--- src/rtl/des_pkg.sv ---
// Shared DES types, tables and permutation helpers for the iterative engine.
// Tables use the standard 1-based, MSB-first DES bit numbering.
package des_pkg;

  typedef enum logic [1:0] {S_IDLE, S_RUN, S_DONE} des_state_t;

  localparam logic MODE_DECRYPT = 1'b0;
  localparam logic MODE_ENCRYPT = 1'b1;
  localparam int   DES_ROUNDS   = 16;

  // Bit r set when key-schedule round r rotates by two instead of one.
  localparam logic [15:0] SHIFT2 = 16'h7EFC;

  localparam int IP_T [64] = '{58,50,42,34,26,18,10,2, 60,52,44,36,28,20,12,4,
                               62,54,46,38,30,22,14,6, 64,56,48,40,32,24,16,8,
                               57,49,41,33,25,17,9,1,  59,51,43,35,27,19,11,3,
                               61,53,45,37,29,21,13,5, 63,55,47,39,31,23,15,7};
  localparam int PC1_T [56] = '{57,49,41,33,25,17,9,  1,58,50,42,34,26,18,
                                10,2,59,51,43,35,27,  19,11,3,60,52,44,36,
                                63,55,47,39,31,23,15, 7,62,54,46,38,30,22,
                                14,6,61,53,45,37,29,  21,13,5,28,20,12,4};
  localparam int PC2_T [48] = '{14,17,11,24,1,5,  3,28,15,6,21,10,  23,19,12,4,26,8,
                                16,7,27,20,13,2,  41,52,31,37,47,55, 30,40,51,45,33,48,
                                44,49,39,56,34,53, 46,42,50,36,29,32};
  localparam int E_T [48] = '{32,1,2,3,4,5,     4,5,6,7,8,9,      8,9,10,11,12,13,
                              12,13,14,15,16,17, 16,17,18,19,20,21, 20,21,22,23,24,25,
                              24,25,26,27,28,29, 28,29,30,31,32,1};
  localparam int P_T [32] = '{16,7,20,21, 29,12,28,17, 1,15,23,26, 5,18,31,10,
                              2,8,24,14,  32,27,3,9,   19,13,30,6, 22,11,4,25};

  // Each S-box is 64 nibbles, row-major, first entry in the top nibble.
  localparam logic [255:0] SBOX [8] = '{
    256'hE4D12FB83A6C5907_0F74E2D1A6CB9538_41E8D62BFC973A50_FC8249175B3EA06D,
    256'hF18E6B34972DC05A_3D47F28EC01A69B5_0E7BA4D158C6932F_D8A13F42B67C05E9,
    256'hA09E63F51DC7B428_D709346A285ECBF1_D6498F30B12C5AE7_1AD069874FE3B52C,
    256'h7DE3069A1285BC4F_D8B56F03472C1AE9_A690CB7DF13E5284_3F06A1D8945BC72E,
    256'h2C417AB6853FD0E9_EB2C47D150FA3986_421BAD78F9C5630E_B8C71E2D6F09A453,
    256'hC1AF92680D34E75B_AF427C9561DE0B38_9EF528C3704A1DB6_432C95FABE17608D,
    256'h4B2EF08D3C975A61_D0B7491AE35C2F86_14BDC37EAF680592_6BD814A7950FE23C,
    256'hD2846FB1A93E50C7_1FD8A374C56B0E92_7B419CE206ADF358_21E74A8DFC90356B};

  function automatic bit rpc_legal(input int rpc);
    return (rpc == 1) || (rpc == 2) || (rpc == 4) || (rpc == 8) || (rpc == 16);
  endfunction

  function automatic logic [63:0] ip_perm(input logic [63:0] x);
    logic [63:0] y;
    y = '0;
    for (int i = 0; i < 64; i++) y = {y[62:0], x[6'(64 - IP_T[i])]};
    return y;
  endfunction

  function automatic logic [63:0] ip_inv_perm(input logic [63:0] x);
    logic [63:0] y;
    y = '0;
    for (int i = 0; i < 64; i++) y[6'(64 - IP_T[i])] = x[6'(63 - i)];
    return y;
  endfunction

  function automatic logic [55:0] pc1_perm(input logic [63:0] x);
    logic [55:0] y;
    y = '0;
    for (int i = 0; i < 56; i++) y = {y[54:0], x[6'(64 - PC1_T[i])]};
    return y;
  endfunction

  function automatic logic [47:0] pc2_perm(input logic [55:0] x);
    logic [47:0] y;
    y = '0;
    for (int i = 0; i < 48; i++) y = {y[46:0], x[6'(56 - PC2_T[i])]};
    return y;
  endfunction

  function automatic logic [3:0] sbox(input logic [2:0] n, input logic [5:0] x);
    logic [255:0] sh;
    logic [5:0]   a;
    a  = {x[5], x[0], x[4:1]};
    sh = SBOX[n] >> {6'd63 - a, 2'b00};
    return sh[3:0];
  endfunction

  function automatic logic [31:0] f_func(input logic [31:0] r, input logic [47:0] k);
    logic [47:0] x;
    logic [31:0] s, p;
    x = '0;
    for (int i = 0; i < 48; i++) x = {x[46:0], r[5'(32 - E_T[i])]};
    x = x ^ k;
    s = '0;
    for (int i = 0; i < 8; i++) begin
      s = {s[27:0], sbox(3'(i), x[47:42])};
      x = x << 6;
    end
    p = '0;
    for (int i = 0; i < 32; i++) p = {p[30:0], s[5'(32 - P_T[i])]};
    return p;
  endfunction

endpackage

--- src/rtl/des_primitives.sv ---
// DES building blocks: initial/final permutations, key PC-1 and one Feistel round
// with its key-schedule step.
module IP
  import des_pkg::*;
(
  input  logic [63:0] data_i,
  output logic [63:0] data_o
);
  assign data_o = ip_perm(data_i);
endmodule

module IP_Inverse
  import des_pkg::*;
(
  input  logic [63:0] data_i,
  output logic [63:0] data_o
);
  assign data_o = ip_inv_perm(data_i);
endmodule

module Permutation_1
  import des_pkg::*;
(
  input  logic [63:0] key_i,
  output logic [27:0] c_o,
  output logic [27:0] d_o
);
  assign {c_o, d_o} = pc1_perm(key_i);
endmodule

module DES_round
  import des_pkg::*;
(
  input  logic [31:0] l_i,
  input  logic [31:0] r_i,
  input  logic [27:0] c_i,
  input  logic [27:0] d_i,
  input  logic [3:0]  round_i,
  input  logic        mode_i,
  output logic [31:0] l_o,
  output logic [31:0] r_o,
  output logic [27:0] c_o,
  output logic [27:0] d_o
);
  logic        two;
  logic [27:0] c_l, d_l, c_r, d_r;
  logic [47:0] subkey;

  assign two = SHIFT2[round_i];
  assign c_l = two ? {c_i[25:0], c_i[27:26]} : {c_i[26:0], c_i[27]};
  assign d_l = two ? {d_i[25:0], d_i[27:26]} : {d_i[26:0], d_i[27]};
  assign c_r = two ? {c_i[1:0], c_i[27:2]}   : {c_i[0], c_i[27:1]};
  assign d_r = two ? {d_i[1:0], d_i[27:2]}   : {d_i[0], d_i[27:1]};

  // Encrypt rotates left then derives K; decrypt derives K from the current
  // halves (K16 == PC2(C0,D0)) and then rotates right to walk the schedule back.
  assign subkey = (mode_i == MODE_ENCRYPT) ? pc2_perm({c_l, d_l}) : pc2_perm({c_i, d_i});
  assign c_o    = (mode_i == MODE_ENCRYPT) ? c_l : c_r;
  assign d_o    = (mode_i == MODE_ENCRYPT) ? d_l : d_r;
  assign l_o    = r_i;
  assign r_o    = l_i ^ f_func(r_i, subkey);
endmodule

--- src/rtl/des_round_chain.sv ---
// Combinational chain of ROUNDS_PER_CYCLE DES rounds starting at round counter cnt_i.
module des_round_chain
  import des_pkg::*;
#(
  parameter int ROUNDS_PER_CYCLE = 1
) (
  input  logic [4:0]  cnt_i,
  input  logic        mode_i,
  input  logic [31:0] l_i,
  input  logic [31:0] r_i,
  input  logic [27:0] c_i,
  input  logic [27:0] d_i,
  output logic [31:0] l_o,
  output logic [31:0] r_o,
  output logic [27:0] c_o,
  output logic [27:0] d_o
);
  logic [ROUNDS_PER_CYCLE:0][31:0] l_s, r_s;
  logic [ROUNDS_PER_CYCLE:0][27:0] c_s, d_s;

  assign l_s[0] = l_i;
  assign r_s[0] = r_i;
  assign c_s[0] = c_i;
  assign d_s[0] = d_i;

  for (genvar k = 0; k < ROUNDS_PER_CYCLE; k++) begin : g_stage
    logic [4:0] step;
    logic [3:0] idx;
    assign step = cnt_i + 5'(k);
    assign idx  = (mode_i == MODE_ENCRYPT) ? step[3:0] : 4'd15 - step[3:0];

    DES_round u_round (
      .l_i(l_s[k]), .r_i(r_s[k]), .c_i(c_s[k]), .d_i(d_s[k]),
      .round_i(idx), .mode_i(mode_i),
      .l_o(l_s[k+1]), .r_o(r_s[k+1]), .c_o(c_s[k+1]), .d_o(d_s[k+1])
    );
  end

  assign l_o = l_s[ROUNDS_PER_CYCLE];
  assign r_o = r_s[ROUNDS_PER_CYCLE];
  assign c_o = c_s[ROUNDS_PER_CYCLE];
  assign d_o = d_s[ROUNDS_PER_CYCLE];
endmodule

--- src/rtl/des_iterative_engine.sv ---
// Iterative DES encrypt/decrypt engine: one block per transaction, ROUNDS_PER_CYCLE
// rounds per RUN cycle, valid/ready on both sides.
module des_iterative_engine
  import des_pkg::*;
#(
  parameter int ROUNDS_PER_CYCLE = 1,
  parameter int TAG_W            = 4
) (
  input  logic             clk,
  input  logic             reset,
  input  logic             in_valid,
  output logic             in_ready,
  input  logic             in_mode,
  input  logic [63:0]      in_data,
  input  logic [63:0]      in_key,
  input  logic [TAG_W-1:0] in_tag,
  output logic             out_valid,
  input  logic             out_ready,
  output logic [63:0]      out_data,
  output logic [TAG_W-1:0] out_tag,
  output logic             busy
);
  if (!rpc_legal(ROUNDS_PER_CYCLE)) begin : g_bad_rpc
    $error("des_iterative_engine: ROUNDS_PER_CYCLE must be 1, 2, 4, 8 or 16");
  end

  localparam logic [4:0] STEP = 5'(ROUNDS_PER_CYCLE);

  des_state_t       state_q, state_d;
  logic [4:0]       cnt_q, cnt_d;
  logic [31:0]      l_q, l_d, r_q, r_d;
  logic [27:0]      key_c_q, key_c_d, key_d_q, key_d_d;
  logic             mode_q, mode_d;
  logic [TAG_W-1:0] tag_q, tag_d, out_tag_q, out_tag_d;
  logic [63:0]      out_data_q, out_data_d;

  logic [63:0] ip_data, fin_data;
  logic [27:0] pc1_c, pc1_d, ch_c, ch_d;
  logic [31:0] ch_l, ch_r;

  IP            u_ip  (.data_i(in_data), .data_o(ip_data));
  Permutation_1 u_pc1 (.key_i(in_key), .c_o(pc1_c), .d_o(pc1_d));

  des_round_chain #(.ROUNDS_PER_CYCLE(ROUNDS_PER_CYCLE)) u_chain (
    .cnt_i(cnt_q), .mode_i(mode_q),
    .l_i(l_q), .r_i(r_q), .c_i(key_c_q), .d_i(key_d_q),
    .l_o(ch_l), .r_o(ch_r), .c_o(ch_c), .d_o(ch_d)
  );

  // Final swap of the halves happens here, on the chain output of the last RUN cycle.
  IP_Inverse u_ipi (.data_i({ch_r, ch_l}), .data_o(fin_data));

  always_comb begin
    state_d    = state_q;
    cnt_d      = cnt_q;
    l_d        = l_q;
    r_d        = r_q;
    key_c_d    = key_c_q;
    key_d_d    = key_d_q;
    mode_d     = mode_q;
    tag_d      = tag_q;
    out_data_d = out_data_q;
    out_tag_d  = out_tag_q;
    case (state_q)
      S_IDLE: if (in_valid) begin
        {l_d, r_d} = ip_data;
        key_c_d    = pc1_c;
        key_d_d    = pc1_d;
        mode_d     = in_mode;
        tag_d      = in_tag;
        cnt_d      = '0;
        state_d    = S_RUN;
      end
      S_RUN: begin
        l_d     = ch_l;
        r_d     = ch_r;
        key_c_d = ch_c;
        key_d_d = ch_d;
        cnt_d   = cnt_q + STEP;
        if (cnt_d == 5'(DES_ROUNDS)) begin
          out_data_d = fin_data;
          out_tag_d  = tag_q;
          state_d    = S_DONE;
        end
      end
      S_DONE: if (out_ready) state_d = S_IDLE;
      default: state_d = S_IDLE;
    endcase
  end

  always_ff @(posedge clk) begin
    if (reset) begin
      state_q    <= S_IDLE;
      cnt_q      <= '0;
      l_q        <= '0;
      r_q        <= '0;
      key_c_q    <= '0;
      key_d_q    <= '0;
      mode_q     <= MODE_DECRYPT;
      tag_q      <= '0;
      out_data_q <= '0;
      out_tag_q  <= '0;
    end else begin
      state_q    <= state_d;
      cnt_q      <= cnt_d;
      l_q        <= l_d;
      r_q        <= r_d;
      key_c_q    <= key_c_d;
      key_d_q    <= key_d_d;
      mode_q     <= mode_d;
      tag_q      <= tag_d;
      out_data_q <= out_data_d;
      out_tag_q  <= out_tag_d;
    end
  end

  assign in_ready  = (state_q == S_IDLE) && !reset;
  assign out_valid = (state_q == S_DONE);
  assign busy      = (state_q != S_IDLE);
  assign out_data  = out_data_q;
  assign out_tag   = out_tag_q;
endmodule
--- config.mk ---
export PLATFORM = asap7
export DESIGN_NAME = des_iterative_engine
export DESIGN_NICKNAME = d
export VERILOG_FILES = /design/src/rtl/des_pkg.sv /design/src/rtl/des_primitives.sv /design/src/rtl/des_round_chain.sv /design/src/rtl/des_iterative_engine.sv
export SDC_FILE = /design/constraint.sdc
export NUM_CORES = 1
export LEC_CHECK = 0
export CORE_UTILIZATION = 40
export CORNER = WC
export DETAILED_ROUTE_END_ITERATION = 10
export DONT_BUFFER_PORTS = 1
export PLACE_DENSITY = 0.63
export SLEW_MARGIN = 10
export SYNTH_ARGS = -nofsm -noshare
export SYNTH_HDL_FRONTEND = slang
export SYNTH_SLANG_ARGS = --single-unit
--- constraint.sdc ---
# times in ps, capacitances in fF
create_clock -name clk -period 1425 [get_ports clk]
set_clock_uncertainty 20 [all_clocks]
set_input_delay 71.25 -clock clk [delete_from_list [all_inputs] [get_ports clk]]
set_output_delay 71.25 -clock clk [all_outputs]
set_load 3 [all_outputs]
==> flow_summary.toml, run 1 <==
[yosys]
synth_area_per_cell_um2 = 0.114
synth-seq-area-share = 0.214
synthCells = 1090
netlist-cell-type-count = 45
async_flop_share = 0
synth_seq_cells = 91
synth_area_um2 = 124
synth_ff_type = "DFFHQNx1"
yosysWarnings = 1

[clocking]
postCtsSetupBuffers = 0
clock_sinks = 91
numCtsBuffers = 9
cts_max_path_buffers = 2
postCtsHoldBufs = 41
ctsHtreeMaxLevel = 3
clock-root-buffer = "BUFx4"
cts.clk_slew.worst_paths_ps = 48
cts_tree = "built"
clk_latency_ps = 101

[grt]
gr-total-overflow = 0
grt_max_degree = 53
track_usage = 0.0905
grt_pass1_vias = 8515
grt_pass1_wl_um = 4480

[sta]
rsz0062_at_grt = "false"
tightestPinTransition_ps = 265
finalSetupTns_ps = 0
whs_ps = 0.809
slew-limit-headroom = 0.172
setup_violations = 0
layout_setup_ws_ps = 346
timing.final.max_slew_violations = 0
min_period_over_period = 0.757
hold_viol = 0
timing.fmax_mhz = 927
period_minus_slack_ps = 1079

[route]
drt_iter0_drc = 256
drt-total-wl_um = 2990
drtPass1Iterations = 4
avgRoutedWirePerCell_um = 2.54
vias_per_cell = 8.35
num_vias = 9837
ant_nets = 0
drc = 0

[final_layout]
final_nets = 1182
antenna_cells = 0
drive_gt1_frac = 0.332
utilization = 0.409
final_cell_area_um2 = 124
area_growth_pct = 0.0234
fill_cells = 1566

[worst_setup_path]
slowest_stage = "DFFHQNx3"
worstSetupStartpointType = "flop"
max_stage_delay_ps = 182
critical_path_class = "flop to flop"
worst_path_dominant_cell_family = "buffers and inverters"
path_buf_inv = 2
crit_chain = "INVx2 > MAJx2 > OR3x1 > BUFx2 > AND3x1 > OA31x2 > XOR2x2 > XNOR2x2 > AO222x2 > AO21x1 > XOR2x2 > AOI211x1"
critical_path.most_common_cell = "XOR2x2"
cp-end-kind = "flop"
cp_max_fo = 32
crit_required_ps = 1481
crit_arrival_ps = 1135

[placed_design]
gp_congestion = 0.596
place_hpwl_um = 2000
port_buffers = 0
place_area_um2 = 118
dp_slack_ps = 380

[floorplanning]
core_area_um2 = 303
start_util = 0.409
die_h_um = 19.6
die_w_um = 19.6
dieArea_um2 = 385
io_pins = 208
rows = 64

[power]
cellPowerDensity_nw_per_um2 = 1630
vdd_drop_max_v = 0.000534
power.leakage_uw = 1.46

[hold_path]
hold_path_class = "primary input to flop"

[run_status]
status = "finished clean"

[run]
max_cap_viol_count = 0
-- final cells by class --
cell class | count | area (um2) | area share
clock buffers | 12 | 1.87 | 0.0150
clock inverters | 4 | 0.816 | 0.00658
well taps | 128 | 3.73 | 0.0301
tie cells | 48 | 2.10 | 0.0169
inverters | 72 | 3.30 | 0.0266
multi-input cells | 761 | 81.1 | 0.653
flip-flops and latches | 91 | 26.6 | 0.214
repair buffers | 62 | 4.64 | 0.0374
-- power by group --
part / total [uW] / internal [uW] / switching [uW]
registers: 69.3 / 63.8 / 5.19
logic: 87.6 / 43.1 / 43.3
clock network: 45.4 / 22.0 / 23.3
total: 202 / 129 / 71.9
-- cell usage after synthesis, types with 3 or more instances --
| cell | instances | area share |
|---|---|---|
| MAJx2 | 4 | 0.0042 |
| AO31x2 | 5 | 0.0094 |
| OA21x2 | 58 | 0.048 |
| OR4x1 | 41 | 0.034 |
| AND5x1 | 11 | 0.010 |
| OAI21x1 | 10 | 0.0094 |
| OR3x1 | 79 | 0.056 |
| AND2x2 | 61 | 0.043 |
| BUFx3 | 13 | 0.0092 |
| AO221x1 | 7 | 0.0082 |
| XNOR2x1 | 7 | 0.0099 |
| AO22x1 | 4 | 0.0042 |
| XNOR2x2 | 19 | 0.025 |
| NAND2x1 | 73 | 0.051 |
| AO32x1 | 16 | 0.015 |
| AOI211x1 | 20 | 0.028 |
| XOR2x2 | 11 | 0.014 |
| AND3x1 | 59 | 0.042 |
| AO21x1 | 78 | 0.055 |
| OA31x2 | 12 | 0.021 |
| BUFx2 | 141 | 0.083 |
| NOR2x1 | 42 | 0.030 |
| INVx1 | 68 | 0.024 |
| OR2x2 | 13 | 0.0092 |
| DFFHQNx1 | 91 | 0.21 |
| OAI22x1 | 6 | 0.0071 |
| AOI21x1 | 14 | 0.013 |
| OR5x1 | 5 | 0.0047 |
| OA211x2 | 76 | 0.071 |
| BUFx6f | 10 | 0.012 |
| AND4x1 | 16 | 0.013 |
| NAND3x1 | 3 | 0.0039 |
-- worst reg2reg max path, delay by kind of cell, from the launching register on --
kind,cells,stage delay [ps]
AO/OA/AOI/OAI,4,173
XOR/XNOR,3,155
adder cells (fa/ha/maj),1,113
buffers and inverters,2,216
flip-flops,1,182
AND/OR/NAND/NOR,2,196
-- state kept, by name, indices dropped and copies added, names as in the netlist --
register / flops
state_q: 2
key_d_q: 28
cnt_q: 5
r_q: 20
mode_q: 1
tag_q: 4
out_tag: 4
l_q: 11
out_data: 16
-- cells in the final DEF, fill, tap and decap left out, drive strengths merged --
cell type / instances
OAI21: 10
OR5: 5
OR2: 13
AND5: 11
NAND3: 3
MAJ: 4
TIELO: 48
AO31: 5
AOI21: 14
AOI221: 2
OA211: 76
NAND2: 73
AND2: 61
AND3: 59
AND4: 16
AO32: 16
XOR2: 12
NOR2: 42
BUF: 74
OA31: 12
INV: 74
DFFHQN: 91
CKINVDC: 2
OR4: 41
AOI211: 20
AO21: 79
AOI22: 1
AO222: 2
AO221: 7
OAI22: 6
OR3: 80
NOR3: 2
XNOR2: 26
AO22: 5
OA21: 58
-- metrics by stage --
stage | power, uW | std cells
2_1_floorplan | 154 | 1137
3_3_place_gp | 156 | 1116
3_5_place_dp | 156 | 1116
4_1_cts | 202 | 1173
5_1_grt | 208 | 1178
6_report | 202 | 1178
-- layer usage --
metal  routed length (um)  GRT usage  vias to the layer above
M1                      -          -                     3693
M2                   1120      0.212                     5355
M3                   1440      0.179                      682
M4                    316     0.0253                      107
M5                    112     0.0223                        0
M6                      0          0                        0
M7                      0          0                        -
-- cells by family (layout without fill, tap and decap cells) --
group,after synthesis,after routing,synth area share
AO/OA/AOI/OAI,313,313,0.299
XOR/XNOR,38,38,0.0501
AND/OR/NAND/NOR,406,406,0.300
buffers and inverters,237,150,0.132
other,1,48,0.000353
flip-flops,91,91,0.214
adder cells (fa/ha/maj),4,4,0.00423
-- path summary, 6_finish.rpt --
check	endpoint	slack, ps	depth (start not counted)	from
setup / recovery	r_q[7]	346	12	mode_q
hold / removal	l_q[21]	0.8	2	reset
setup reg to reg	r_q[7]	346	12	mode_q
hold reg to reg	l_q[28]	70	1	r_q[28]
No activity file was read; power rests on OpenSTA's default activity.
==> run 2: changes to the inputs <==
--- a/config.mk
+++ b/config.mk
@@ -5,11 +5,12 @@
 export SDC_FILE = /design/constraint.sdc
 export NUM_CORES = 1
 export LEC_CHECK = 0
+export ABC_AREA = 1
 export CORE_UTILIZATION = 40
 export CORNER = WC
 export DETAILED_ROUTE_END_ITERATION = 10
 export DONT_BUFFER_PORTS = 1
-export PLACE_DENSITY = 0.63
+export PLACE_DENSITY = 0.65
 export SLEW_MARGIN = 10
 export SYNTH_ARGS = -nofsm -noshare
 export SYNTH_HDL_FRONTEND = slang
==> constraint.sdc (replaced) <==
# times in ps, capacitances in fF
create_clock -name clk -period 910 [get_ports clk]
set_clock_uncertainty 20 [all_clocks]
set_input_delay 45.5 -clock clk [delete_from_list [all_inputs] [get_ports clk]]
set_output_delay 45.5 -clock clk [all_outputs]
set_load 3 [all_outputs]
==> run 2 against run 1 <==
Core utilization increased by 2.3 points. Non-clock buffer count increased by 48. First-iteration DRC count decreased by 58%. Final area increased by 2.3%. Sequential power increased by 47%. Worst hold slack improved by 3.9 ps. Via count decreased by 10%. Power increased by 40%. Register-to-register slack got worse by 300 ps. Clock-buffer cell count increased by 1. Critical path type unchanged. Largest cell class unchanged.
==> flow_summary.toml, run 2 <==
[worst_setup_path]
slowest_stage = "DFFHQNx1"
worstSetupStartpointType = "flop"
critical_path_class = "flop to flop"
cp-end-kind = "flop"
crit_arrival_ps = 916
max_stage_delay_ps = 154
cp_max_fo = 9
critical_path.most_common_cell = "NAND2x1"
path_buf_inv = 3
crit_chain = "NOR2x2 > NAND2x1 > AOI21x1 > NOR2x2 > BUFx2 > NAND2x1 > AO21x1 > AO21x1 > NAND2x2 > INVx1 > OA21x2 > INVx1 > NOR2x1 > NAND2x1 > NAND3x1 > NAND2x1 > OAI21x1 > AOI21x1"
worst_path_dominant_cell_family = "simple AND/OR/NAND/NOR gates"
crit_required_ps = 964

[yosys]
synth_ff_type = "DFFHQNx1"
synth_area_per_cell_um2 = 0.110
synthTopCellsByArea = "DFFHQNx1 22%, NAND2x1 11%, AOI21x1 9.4%"
netlist-cell-type-count = 39
yosysWarnings = 1
async_flop_share = 0
synth-seq-area-share = 0.221
synthTopCellsByCount = "149 x INVx1, 149 x NAND2x1, 98 x BUFx2"
synth_seq_cells = 91
synth_area_um2 = 120
synth_top_area_share = 0.221
synthCells = 1095
synth_largest_area_cell = "DFFHQNx1"

[clocking]
cts.clk_slew.worst_paths_ps = 46
clk_latency_ps = 98
ctsHtreeMaxLevel = 3
clock_sinks = 91
cts_max_path_buffers = 2
clock-root-buffer = "BUFx4"
numCtsBuffers = 9
cts_tree = "built"

[floorplanning]
die_w_um = 19.3
start_util = 0.409
core_area_um2 = 294
io_pins = 208
rows = 63
dieArea_um2 = 374
die_h_um = 19.3

[grt]
track_usage = 0.0842
grt_pass1_wl_um = 4040
grt_pass1_vias = 8113
grt_max_degree = 73
gr-total-overflow = 0

[final_layout]
mostFrequentLayoutCells = "149 x NAND2x1, 147 x INVx1, 105 x BUFx2"
largest_register = "key_d_q"
drive_gt1_frac = 0.260
area_growth_pct = 5.55
final_nets = 1287
final_common_cell = "NAND2x1"
antenna_cells = 0
largest_reg_flops = 28
fill_cells = 1582

[sta]
setup_violations = 0
timing.fmax_mhz = 1160
slew-limit-headroom = 0.269
period_minus_slack_ps = 862
timing.final.max_slew_violations = 0
rsz0062_at_grt = "false"
tightestPinTransition_ps = 234
finalSetupTns_ps = 0
hold_viol = 0
min_period_over_period = 0.947

[route]
drt-total-wl_um = 2540
drt_iter0_drc = 108
drc = 0
num_vias = 8835
vias_per_cell = 6.90
ant_nets = 0
drtPass1Iterations = 2
avgRoutedWirePerCell_um = 1.98

[placed_design]
port_buffers = 0
gp_congestion = 0.588
place_hpwl_um = 1880

[power]
cellPowerDensity_nw_per_um2 = 2220
vdd_drop_max_v = 0.000813
power.leakage_uw = 1.49
power_uw = 282

[hold_path]
hold_path_class = "primary input to flop"

[run]
max_cap_viol_count = 0

[run_status]
status = "finished clean"
[run 2: path summary, 6_finish.rpt]
check / from / end / slack (ps) / cells after the start
max: cnt_q[1] / r_q[13] / 48 / 18
min: in_data[23] / r_q[29] / 5 / 5
max reg2reg: cnt_q[1] / r_q[13] / 48 / 18
min reg2reg: r_q[22] / out_data[13] / 73 / 2
[run 2: report_power, final]
part / leakage [uW] / total, uW / internal [uW] / switching (uW)
combinational: 1.21 / 116 / 43.6 / 71.4
clock: 0.0365 / 64.0 / 29.7 / 34.3
sequential: 0.241 / 102 / 98.1 / 3.69
total: 1.49 / 282 / 171 / 109
[run 2: final cells by class]
class	instances	area, um2	share of cell area
clock inverter	3	0.321	0.00253
clock buffer	13	1.71	0.0134
multi-input combinational	734	77.2	0.608
sequential	91	26.6	0.209
tap	126	3.67	0.0289
inverter	156	7.07	0.0557
timing repair buffer	110	8.38	0.0660
tie	48	2.10	0.0165
[run 2: kinds of logic after synthesis]
logic type	count (synthesis)	synth area share
AO/OA/AOI/OAI	384	0.343
XOR/XNOR	21	0.0286
buffers and inverters	269	0.138
flip-flops	91	0.221
other	1	0.000364
AND/OR/NAND/NOR	329	0.270
[run 2: what timing repair did]
item / CTS / global route
hold endpoints to repair: 57 / 4
hold buffers: 89 / 4
setup buffers: 0 / 0
[run 2: routing by layer]
layer	wire, um	GRT usage	up-vias
M6	0	0	0
M7	0	0	-
M5	80	0.0181	0
M1	-	-	3553
M3	1250	0.174	392
M2	1030	0.197	4804
M4	176	0.0189	86
[run 2: worst min-delay path, delay by kind of cell]
kind / cells / cell delay (ps)
buf+inv: 2 / 52
compound gates: 3 / 52
[run 2: per-stage QoR]
step | hold WS, ps | instance area, um2 | std cells | setup slack [ps] | util
after floorplan | 45.4 | 122 | 1142 | 188 | -
after global placement | 21.5 | 118 | 1172 | 64.6 | 0.402
after detailed placement | 21.6 | 118 | 1172 | 59.4 | 0.402
after CTS | 0.133 | 127 | 1277 | 48.1 | 0.431
after global routing | 0.206 | 127 | 1281 | 12.9 | 0.432
final | 4.73 | 127 | 1281 | 47.9 | 0.432
==> run 3: changes to the inputs <==
--- a/config.mk
+++ b/config.mk
@@ -6,11 +6,11 @@
 export NUM_CORES = 1
 export LEC_CHECK = 0
 export ABC_AREA = 1
+export ABC_CLOCK_PERIOD_IN_PS = 910
 export CORE_UTILIZATION = 40
 export CORNER = WC
 export DETAILED_ROUTE_END_ITERATION = 10
 export DONT_BUFFER_PORTS = 1
-export PLACE_DENSITY = 0.65
 export SLEW_MARGIN = 10
 export SYNTH_ARGS = -nofsm -noshare
 export SYNTH_HDL_FRONTEND = slang
==> run 3 against run 2 <==
Fmax is 0.48% lower. Sequential share of layout area is 0.14 points lower. Combinational power hardly changed. First-iteration DRC count is 1.9% lower. Power is 1.3% higher. Final area is 0.73% higher. Via count is 0.68% higher. Cell count is 0.16% higher. Sequential power hardly changed.
==> flow_summary.toml, run 3 (synthesized netlist as in run 2, its figures left out) <==
[floorplanning]
io_pins = 208
core_area_um2 = 294
die_h_um = 19.3
dieArea_um2 = 374
die_w_um = 19.3
rows = 63
start_util = 0.409

[route]
vias_per_cell = 6.93
ant_nets = 0
num_vias = 8895
drtPass1Iterations = 2
drt-total-wl_um = 2610
drc = 0
drt_iter0_drc = 106
avgRoutedWirePerCell_um = 2.03

[power]
p_sw_frac = 0.394
intPower_uw = 172
seqPwrFrac = 0.356
vdd_drop_max_v = 0.000890
p_switching_uw = 113
comb_power_share = 0.408
pwr-share-clk = 0.236
power.leakage_uw = 1.50
cellPowerDensity_nw_per_um2 = 2230

[worst_setup_path]
cp_max_fo = 8
crit_required_ps = 965
crit_arrival_ps = 922
critical_path_class = "flop to flop"
worstSetupStartpointType = "flop"
cp-end-kind = "flop"

[sta]
tightestPinTransition_ps = 233
timing.final.max_slew_violations = 0
finalSetupTns_ps = 0
rsz0062_at_grt = "false"
setup_violations = 0
layout_setup_ws_ps = 43.8
hold_viol = 0
timing.fmax_mhz = 1150
whs_ps = 3.87
min_period_over_period = 0.952
period_minus_slack_ps = 866
slew-limit-headroom = 0.272

[final_layout]
area_growth_pct = 6.32
antenna_cells = 0
final_nets = 1289
mostFrequentLayoutCells = "149 x NAND2x1, 147 x INVx1, 104 x BUFx2"
final_common_cell = "NAND2x1"
largest_register = "key_d_q"
layout.cells.non_filler = 1283
drive_gt1_frac = 0.262
largest_reg_flops = 28
utilization = 0.435
fill_cells = 1611

[clocking]
cts.clk_slew.worst_paths_ps = 51
ctsHtreeMaxLevel = 3
clock-root-buffer = "BUFx4"
postCtsSetupBuffers = 0
cts_max_path_buffers = 2
clk_latency_ps = 102
clock_sinks = 91
cts_tree = "built"
numCtsBuffers = 9

[grt]
gr-total-overflow = 0
grt.busiest_layer = "M2"
grt.m3_usage = 0.177
grt_max_degree = 73
grt_util_m4 = 0.0138
grt_pass1_wl_um = 4140
grt_pass1_vias = 8309
track_usage = 0.0859
grtUsagem2 = 0.206

[run]
max_cap_viol_count = 0

[placed_design]
dp_slack_ps = 42.9
place_hpwl_um = 1900
gp_congestion = 0.556
placedCellCount = 1172
port_buffers = 0

[hold_path]
hold_path_class = "primary input to flop"

[run_status]
status = "finished clean"
## run 3: cell types whose count changed in the layout (fill, tap and decap cells not counted), sizes merged
cell and delta:
CKINVDC +3, INV -1
## run 3: layout make-up
cell class	instances	area [um2]	share of cell area
multi-input combinational	734	77.2	0.603
sequential	91	26.6	0.208
timing repair buffer	112	8.54	0.0668
inverter	156	7.07	0.0553
tap	126	3.67	0.0287
tie	48	2.10	0.0164
clock buffer	11	1.56	0.0122
clock inverter	5	1.22	0.00957
## run 3: timing repair
item	4_1_cts	5_1_grt
hold buffers	91	4
endpoints found under the setup margin	0	2
endpoints found under the hold margin	55	4
## run 3: worst paths after layout
kind              startpoint           to  slack (ps)  depth (start not counted)
hold reg to reg      r_q[23]  out_data[5]          73                          2
setup reg to reg    cnt_q[2]      r_q[13]          44                         20
setup / recovery    cnt_q[2]      r_q[13]          44                         20
hold / removal    in_key[27]   key_d_q[8]           4                          5
## run 3: stage by stage
stage	total power, uW	instance area (um2)
6_report	286	128
5_1_grt	296	128
4_1_cts	287	128
3_5_place_dp	215	118
3_3_place_gp	214	118
2_1_floorplan	212	122
## run 3: layer usage
layer  part of all wire  wire (um)
M2                 0.42       1100
M3                 0.49       1270
M4                0.062        163
M5                0.029         76
M6                    0          0
M7                    0          0
## run 3: power groups by stage
stage / sequential (uW) / combinational (uW) / clock [uW]
final: 102 / 117 / 67.3
after global routing: 102 / 123 / 71.3
after CTS: 102 / 117 / 68.5
after detailed placement: 106 / 109 / 0
after global placement: 106 / 108 / 0
after floorplan: 105 / 107 / 0
## run 3: critical path, stage by stage, from the launching register on
cell	delay (ps)
DFFHQNx1	126
BUFx2	60
NAND2x1	27
NOR2x1	23
OAI21x1	53
NAND2x2	48
BUFx3	58
NOR2x2	27
OAI21x1	28
NAND2x2	55
NOR2x1	43
INVx1	38
NAND2x2	21
NAND2x1	30
NOR2x1	32
NOR2x1	27
AND2x2	34
OAI21x1	15
NAND2x1	24
OAI21x1	20
AOI21x1	23
